===== config.mk =====
export PLATFORM = asap7
export DESIGN_NAME = trace_buffer
export DESIGN_NICKNAME = d
export VERILOG_FILES = /design/src/rtl/trace_buffer.sv
export SDC_FILE = /design/constraint.sdc
export NUM_CORES = 1
export LEC_CHECK = 0
export BUFFER_PORTS_ARGS = -buffer_cell BUFx3_ASAP7_75t_R
export CAP_MARGIN = 20
export CORE_UTILIZATION = 36
export CORNER = TC
export DETAILED_ROUTE_END_ITERATION = 12
export GPL_TIMING_DRIVEN = 0
export PLACE_DENSITY = 0.55
export SYNTH_ARGS = -nofsm -noshare
export SYNTH_HDL_FRONTEND = slang
export SYNTH_SLANG_ARGS = --single-unit
export TNS_END_PERCENT = 30

===== constraint.sdc =====
# times in ps, capacitances in fF
create_clock -name clk -period 635 [get_ports clk]
set_clock_uncertainty 20 [all_clocks]
set_input_delay 127 -clock clk [delete_from_list [all_inputs] [get_ports clk]]
set_output_delay 127 -clock clk [all_outputs]
set_load 3 [all_outputs]

===== src/rtl/trace_buffer.sv =====
// trace_buffer: captures retired-instruction events into a circular buffer.
// Capture runs in wrap, fill or trigger-with-post-count mode. Entries are then
// streamed out oldest-first over a valid/ready port.
module trace_buffer #(
  parameter int unsigned PC_W    = 12,
  parameter int unsigned INSTR_W = 16,
  parameter int unsigned DEPTH   = 16,
  parameter int unsigned TS_W    = 16,
  localparam int unsigned AW      = $clog2(DEPTH),
  localparam int unsigned CW      = AW + 1,
  localparam int unsigned ENTRY_W = TS_W + 1 + PC_W + INSTR_W
) (
  input  logic               clk,
  input  logic               rst,
  input  logic               in_valid,
  input  logic [PC_W-1:0]    in_pc,
  input  logic [INSTR_W-1:0] in_instr,
  input  logic               in_zero,
  input  logic [1:0]         mode,
  input  logic               arm,
  input  logic               stop,
  input  logic [PC_W-1:0]    trig_pc,
  input  logic [AW-1:0]      post_count,
  output logic               out_valid,
  input  logic               out_ready,
  output logic [ENTRY_W-1:0] out_data,
  output logic [CW-1:0]      count,
  output logic [1:0]         state,
  output logic               triggered,
  output logic               overflow
);

  typedef enum logic [1:0] {
    StIdle    = 2'd0,
    StCapture = 2'd1,
    StPost    = 2'd2,
    StDone    = 2'd3
  } state_e;

  localparam logic [1:0] ModeFill  = 2'd1;
  localparam logic [1:0] ModeTrig  = 2'd2;
  localparam logic [1:0] ModeFill3 = 2'd3;

  state_e               state_q, state_d;
  logic [TS_W-1:0]      ts_q;
  logic [AW-1:0]        wr_ptr_q;
  logic [AW-1:0]        remaining_q;
  logic [CW-1:0]        count_q;
  logic [1:0]           mode_q;
  logic                 triggered_q;
  logic                 overflow_q;
  logic [ENTRY_W-1:0]   mem [DEPTH];

  logic                 capturing;
  logic                 wr_en;
  logic                 is_fill;
  logic                 is_trig;
  logic                 full;
  logic                 trig_hit;
  logic                 start;
  logic                 pop;
  logic [AW-1:0]        rd_ptr;

  assign capturing = (state_q == StCapture) || (state_q == StPost);
  assign wr_en     = capturing && in_valid;
  assign is_fill   = (mode_q == ModeFill) || (mode_q == ModeFill3);
  assign is_trig   = (mode_q == ModeTrig);
  assign full      = (count_q == CW'(DEPTH));
  // Only the first match in CAPTURE triggers; POST never re-arms the trigger.
  assign trig_hit  = wr_en && (state_q == StCapture) && is_trig && !triggered_q &&
                     (in_pc == trig_pc);
  assign start     = arm && ((state_q == StIdle) || (state_q == StDone));
  assign pop       = out_valid && out_ready;
  // Oldest entry sits count slots behind the write pointer (mod DEPTH).
  assign rd_ptr    = wr_ptr_q - count_q[AW-1:0];

  // State register.
  always_ff @(posedge clk) begin
    if (rst) begin
      state_q <= StIdle;
    end else begin
      state_q <= state_d;
    end
  end

  // Next-state logic; stop forces DONE after any same-cycle write.
  always_comb begin
    state_d = state_q;
    case (state_q)
      StIdle: begin
        if (arm) state_d = StCapture;
      end
      StCapture: begin
        if (wr_en && is_fill && (count_q == CW'(DEPTH - 1))) begin
          state_d = StDone;
        end else if (trig_hit) begin
          state_d = (post_count == '0) ? StDone : StPost;
        end
        if (stop) state_d = StDone;
      end
      StPost: begin
        if (wr_en && (remaining_q == AW'(1))) state_d = StDone;
        if (stop) state_d = StDone;
      end
      StDone: begin
        if (arm) state_d = StCapture;
      end
      default: state_d = StIdle;
    endcase
  end

  // Outputs decoded from state and stored entries.
  always_comb begin
    state     = state_q;
    out_valid = (state_q == StDone) && (count_q != '0);
    out_data  = mem[rd_ptr];
    count     = count_q;
    triggered = triggered_q;
    overflow  = overflow_q;
  end

  // Timestamp, pointers, occupancy and capture flags.
  always_ff @(posedge clk) begin
    if (rst) begin
      ts_q        <= '0;
      wr_ptr_q    <= '0;
      remaining_q <= '0;
      count_q     <= '0;
      mode_q      <= '0;
      triggered_q <= 1'b0;
      overflow_q  <= 1'b0;
    end else begin
      ts_q <= ts_q + TS_W'(1);
      if (start) begin
        wr_ptr_q    <= '0;
        count_q     <= '0;
        triggered_q <= 1'b0;
        overflow_q  <= 1'b0;
        mode_q      <= mode;
      end else if (wr_en) begin
        wr_ptr_q <= wr_ptr_q + AW'(1);
        if (full) begin
          overflow_q <= 1'b1;
        end else begin
          count_q <= count_q + CW'(1);
        end
        if (trig_hit) begin
          triggered_q <= 1'b1;
          remaining_q <= post_count;
        end else if (state_q == StPost) begin
          remaining_q <= remaining_q - AW'(1);
        end
      end else if (pop) begin
        count_q <= count_q - CW'(1);
      end
    end
  end

  // Entry storage; contents survive reset.
  always_ff @(posedge clk) begin
    if (wr_en) begin
      mem[wr_ptr_q] <= {ts_q, in_zero, in_pc, in_instr};
    end
  end

endmodule


==> impl_metrics.env, run 1 <==
export IMPL_dr_wl_m4_um=1712
export IMPL_post_route_drc_count=0
export IMPL_dieWidth_um=40.09
export IMPL_drt_m2_wl_um=7179
export IMPL_synthArstFlopShare=0
export IMPL_hold_start="in_pc[8]"
export IMPL_startpoint_type="flop"
export IMPL_drive_gt1_frac=0.3341
export IMPL_design_area_sq_um=565.7
export IMPL_yosysTopAreaCell="DFFHQNx1"
export IMPL_worst_slack_ps=-22.16
export IMPL_io_buffers=104
export IMPL_setup_viol=45
export IMPL_netlist_area_sq_um=522.4
export IMPL_finalPower_mw=6.951
export IMPL_grt_pass1_vias=32540
export IMPL_crit_path_end_kind="output port"
export IMPL_path_max_fanout=10
export IMPL_cts_sinks=755
export IMPL_cts_path_max_buffers=3
export IMPL_start_util=0.3635
export IMPL_die_area_sq_um=1607
export IMPL_drt_iter0_markers=841
export IMPL_fin_crit_sh=1.035
export IMPL_area_delta_synth_final_pct=8.292
export IMPL_r2r_slack_ps=189
export IMPL_synth_most_common_cell="DFFHQNx1"
export IMPL_die_h_um=40.09
export IMPL_worst_skew_pair_late_latency_ps=104
export IMPL_violations="setup timing"
export IMPL_drv_cap=0
export IMPL_htree_num_levels=2
export IMPL_grt_setup_unrepaired="yes"
export IMPL_fin_nets=4182
export IMPL_postCtsHoldBufs=0
export IMPL_r2r_start="wr_ptr_q[0]"
export IMPL_worstPathRequired_ps=488
export IMPL_fmax_mhz=1522
export IMPL_gp_congestion=0.6153
export IMPL_hold_viol=0
export IMPL_pwr_density_cell_nw_per_um2=12290
export IMPL_p_leak_nw=555.5
export IMPL_synth_top_area_share=0.4215
export IMPL_syn_inst=3960
export IMPL_arrival_ps=510
export IMPL_avgSynthCellArea_sq_um=0.1319
export IMPL_grtUsageTotal=0.1263
export IMPL_cp_top_family="compound AO/OA/AOI/OAI gates"
export IMPL_wl_um=17510
export IMPL_vias_per_cell=8.602
export IMPL_drtPass1Iterations=4
export IMPL_ys_seq_elements=755
export IMPL_cp_startpoint="count[0]"
export IMPL_ys_seq_area_frac=0.4215
export IMPL_place_area_sq_um=541.7
export IMPL_grt_overflow=0
export IMPL_row_count=140
export IMPL_dr_total_vias=38790
export IMPL_cpMostUsedCell="OA211x2"
export IMPL_wl_per_cell_um=3.884
export IMPL_cts_tree="built"
export IMPL_slowest_stage="DFFHQNx2"
export IMPL_ys_flop_type="DFFHQNx1"
export IMPL_diodes=0
export IMPL_grt_pass1_wl_um=23670
export IMPL_synth_area_leaders="DFFHQNx1 42%, AO21x1 10%, AND2x2 7.6%"
export IMPL_crit_path_max_incr_delay_ps=66
export IMPL_antenna_left=0
export IMPL_peakVddDrop_uv=6965
export IMPL_hp_class="in -> reg"
export IMPL_crit_buf_inv=4
export IMPL_grt_max_degree=23
export IMPL_syn_num_nets=4017
export IMPL_synth_cell_type_count=36
export IMPL_path_class="reg -> out"
export IMPL_max_slew_margin=0.5988
export IMPL_synth_warning_count=1
export IMPL_m3_wirelength_um=8342
export IMPL_status="finished, violations left"
export IMPL_finalCriticalPeriod_ps=657.2
export IMPL_synthTopCellsByCount="755 x DFFHQNx1, 606 x AO21x1, 451 x AND2x2"
export IMPL_tightestPinTransition_ps=128.4
export IMPL_numCtsBuffers=44
export IMPL_ioPinCount=108
export IMPL_dp_hpwl_um=12150
export IMPL_clk_pin_slew_ps=18
export IMPL_slew_violations=0
export IMPL_path_cells="INVx3, AND2x4, FAx1, BUFx5, BUFx3, OA211x2, OR3x1, OA211x2, AO21x2, BUFx6f"
export IMPL_coreArea_sq_um=1437
export IMPL_cts_root_buf="BUFx8"
## cell usage in the layout (no fill, tap or decap), types with 6 or more instances in the layout
cell type    n
OAI21x1     97
BUFx2      271
BUFx6f      26
OA211x2    160
NOR2x1     396
OR4x1       14
OR2x2       77
XOR2x2      10
AO21x1     602
AND2x2     450
XNOR2x2     11
AND3x1      71
NAND2x1    167
INVx1      143
OA21x2      85
OR3x1      102
DFFHQNx1   754
BUFx16f     40
AOI22x1      6
INVx3        6
BUFx4f      37
BUFx10       7
AOI21x1    223
AND4x1       9
AOI211x1   163
BUFx3      184
## logic make-up (layout without fill, tap and decap cells)
logic type               count (synthesis)  in the layout  share of synthesized area
XOR/XNOR                                21             21                   0.006447
AO/OA/AOI/OAI                         1352           1352                     0.2850
buffers and inverters                  529            727                    0.06654
AND/OR/NAND/NOR                       1299           1299                     0.2190
flip-flops                             755            755                     0.4215
adder cells (fa/ha/maj)                  4              4                   0.001563
## per-stage QoR
stage,hold WS (ps),util,setup slack [ps],instances,TNS [ps]
after floorplan,30.67,-,98.05,3960,0
after global placement,31.83,0.3770,-25.42,4415,-326.4
after detailed placement,32.27,0.3770,-23.26,4415,-277.6
after CTS,20.82,0.3931,-29.74,4509,-869.0
after global routing,22.32,0.3937,-34.07,4509,-1214
final,30.53,0.3937,-22.16,4509,-515.4
## flip-flops by register name (all words and copies together) (netlist names)
| signal | count |
|---|---|
| count | 5 |
| mem | 720 |
| mode_q | 2 |
| overflow | 1 |
| remaining_q | 4 |
| state | 2 |
| triggered | 1 |
| ts_q | 16 |
| wr_ptr_q | 4 |
## final cells by class
type,count,area (sq um)
Multi-Input combinational cell,2676,267.6
Clock buffer,75,17.61
Buffer,383,32.56
Clock inverter,4,0.2916
Inverter,146,6.459
Fill cell,6986,871.3
Tap cell,351,10.24
Timing Repair Buffer,119,10.79
Sequential cell,755,220.2
## report_power, final
group	switching, mW	internal (mW)	total [mW]
combinational	2.32	1.76	4.08
clock	0.518	0.569	1.09
sequential	0.103	1.68	1.78
total	2.94	4.01	6.95
## metal layers
layer | up-vias | part of all wire | track usage
M7 | - | 0.00023 | 0.0002747
M6 | 3 | 0.000057 | 0
M5 | 5 | 0.015 | 0.01401
M4 | 213 | 0.098 | 0.03623
M3 | 2536 | 0.48 | 0.2559
M2 | 22380 | 0.41 | 0.3076
M1 | 13650 | - | -
## repair_timing
| action | in CTS | in global routing |
|---|---|---|
| endpoints found under the setup margin | 45 | 45 |
| setup buffers | 13 | 0 |
| pin swaps | 5 | 4 |
| endpoints found under the hold margin | 0 | 0 |
| gates cloned | 2 | 0 |
| gates resized for setup | 163 | 32 |
## final timing paths
path / end / cells past startpoint
setup / recovery: out_data[12] / 10
hold reg to reg: mem[1][32] / 1
setup reg to reg: mem[13][6] / 10
hold / removal: mem[0][24] / 2
No activity file was read; power rests on OpenSTA's default activity.
==> run 2, diff against run 1 <==
--- a/config.mk
+++ b/config.mk
@@ -14,2 +14,3 @@
 export PLACE_DENSITY = 0.55
+export RECOVER_POWER = 25
 export SYNTH_ARGS = -nofsm -noshare
--- a/constraint.sdc
+++ b/constraint.sdc
@@ -5,2 +5,2 @@
 set_output_delay 127 -clock clk [all_outputs]
-set_load 3 [all_outputs]
+set_load 0.5 [all_outputs]
==> impl_metrics.env, run 2 (same netlist as run 1, synthesis figures left out) <==
export IMPL_violations="setup timing"
export IMPL_post_route_drc_count=0
export IMPL_path_max_fanout=10
export IMPL_die_h_um=40.09
export IMPL_p_sw_frac=0.4072
export IMPL_hp_class="in -> reg"
export IMPL_vias_per_cell=8.567
export IMPL_cts_sinks=755
export IMPL_worst_skew_pair_late_latency_ps=104
export IMPL_numCtsBuffers=44
export IMPL_largest_register_ffs=720
export IMPL_arrival_ps=507
export IMPL_worstPathRequired_ps=488
export IMPL_grt_overflow=0
export IMPL_htree_num_levels=2
export IMPL_hold_start="in_zero"
export IMPL_grt_pass1_wl_um=23670
export IMPL_ioPinCount=108
export IMPL_diodes=0
export IMPL_top_register="mem"
export IMPL_peakVddDrop_uv=6858
export IMPL_drt_iter0_markers=814
export IMPL_start_util=0.3635
export IMPL_dp_hpwl_um=12150
export IMPL_pwr_share_clk=0.162
export IMPL_drtPass1Iterations=5
export IMPL_cts_root_buf="BUFx8"
export IMPL_path_class="reg -> out"
export IMPL_area_delta_synth_final_pct=8.167
export IMPL_dieWidth_um=40.09
export IMPL_drv_cap=0
export IMPL_crit_path_max_incr_delay_ps=65
export IMPL_endpoint="out_data[38]"
export IMPL_grt_pass1_vias=32540
export IMPL_design_area_sq_um=565.0
export IMPL_coreArea_sq_um=1437
export IMPL_finalPower_mw=6.701
export IMPL_drive_gt1_frac=0.3338
export IMPL_row_count=140
export IMPL_setup_viol=44
export IMPL_status="finished, violations left"
export IMPL_io_buffers=104
export IMPL_p_int_mw=3.972
export IMPL_worst_slack_ps=-19.07
export IMPL_dr_total_vias=38630
export IMPL_fin_nets=4182
export IMPL_gp_congestion=0.6153
export IMPL_fin_crit_sh=1.030
export IMPL_tightestPinTransition_ps=118.5
export IMPL_switchingPower_mw=2.729
export IMPL_grt_setup_unrepaired="yes"
export IMPL_max_slew_margin=0.6296
export IMPL_grt_max_degree=23
export IMPL_grtUsageTotal=0.1263
export IMPL_reg2reg_to="mem[13][6]"
export IMPL_mostFrequentLayoutCells="754 x DFFHQNx1, 602 x AO21x1, 450 x AND2x2"
export IMPL_p_seq_frac=0.266
export IMPL_pwr_density_cell_nw_per_um2=11860
export IMPL_r2r_slack_ps=172
export IMPL_antenna_left=0
export IMPL_tns_ps=-393.0
export IMPL_hold_viol=0
export IMPL_comb_power_share=0.572
export IMPL_cts_tree="built"
export IMPL_final_common_cell="DFFHQNx1"
export IMPL_startpoint_type="flop"
export IMPL_wl_um=17530
export IMPL_ff2ff_path_depth=10
export IMPL_cp_startpoint="count[0]"
export IMPL_whs_ps=31.25
export IMPL_fmax_mhz=1529
export IMPL_finalCriticalPeriod_ps=654.1
export IMPL_path_cells="INVx3, AND2x4, FAx1, BUFx5, BUFx12f, BUFx4f, OA211x2, OR3x1, OA21x2, AO21x1, BUFx3"
export IMPL_cts_path_max_buffers=3
export IMPL_place_area_sq_um=541.7
export IMPL_crit_path_end_kind="output port"
export IMPL_slew_violations=0
export IMPL_slowest_stage="DFFHQNx2"
export IMPL_die_area_sq_um=1607
export IMPL_wl_per_cell_um=3.888
export IMPL_r2r_start="state[1]"
export IMPL_p_leak_nw=553.6
export IMPL_clk_pin_slew_ps=17
[run 2: metrics by stage]
stage / std cells / worst slack, ps / util
4_1_cts: 4509 / -27.04 / 0.3927
6_report: 4509 / -19.07 / 0.3932
3_3_place_gp: 4415 / -21.48 / 0.3770
2_1_floorplan: 3960 / 125.6 / -
5_1_grt: 4509 / -32.93 / 0.3932
3_5_place_dp: 4415 / -19.34 / 0.3770
[run 2: layout make-up]
type | count | area [sq um]
fillers | 6992 | 872.0
multi-input cells | 2676 | 267.6
flip-flops and latches | 755 | 220.2
plain buffers | 383 | 32.21
clock buffers | 75 | 17.61
repair buffers | 119 | 10.48
well taps | 351 | 10.24
inverters | 146 | 6.459
clock inverters | 4 | 0.2916
[run 2: power groups by stage]
stage	clock network, mW	registers [mW]	logic (mW)
final	1.09	1.78	3.83
after global routing	1.13	1.79	3.94
after detailed placement	0	1.83	3.58
after floorplan	0	1.82	2.41
after CTS	1.09	1.78	3.78
after global placement	0	1.83	3.59
[run 2: worst min path at each step]
stage / end / slack (ps) / depth (start not counted)
after floorplan: mem[13][33] / 31 / 1
after global placement: mem[9][35] / 32 / 1
after detailed placement: mem[13][30] / 32 / 1
after CTS: mem[1][4] / 21 / 2
after global routing: mem[0][24] / 22 / 2
final: mem[0][28] / 31 / 2
[run 2: critical path: cells and delay by family (launching register included)]
kind,cells,cell delay [ps]
AND/OR/NAND/NOR,2,51
AO/OA/AOI/OAI,3,93
adder cells (fa/ha/maj),1,37
flip-flops,1,65
buffers and inverters,5,136
[run 2: timing repair]
action,in CTS,in global routing
gates cloned,2,0
hold buffers,0,0
resized for setup,147,26
pin swaps,5,4
endpoints found under the setup margin,45,45
setup buffers,13,0
[run 2: layer usage]
layer | global-route usage | vias to the layer above | wire, um
M4 | 0.03619 | 199 | 1689
M2 | 0.3075 | 22360 | 7208
M3 | 0.2561 | 2404 | 8364
M1 | - | 13650 | -
M6 | 0 | 3 | 6
M5 | 0.01403 | 9 | 256
M7 | 0.0002747 | - | 4
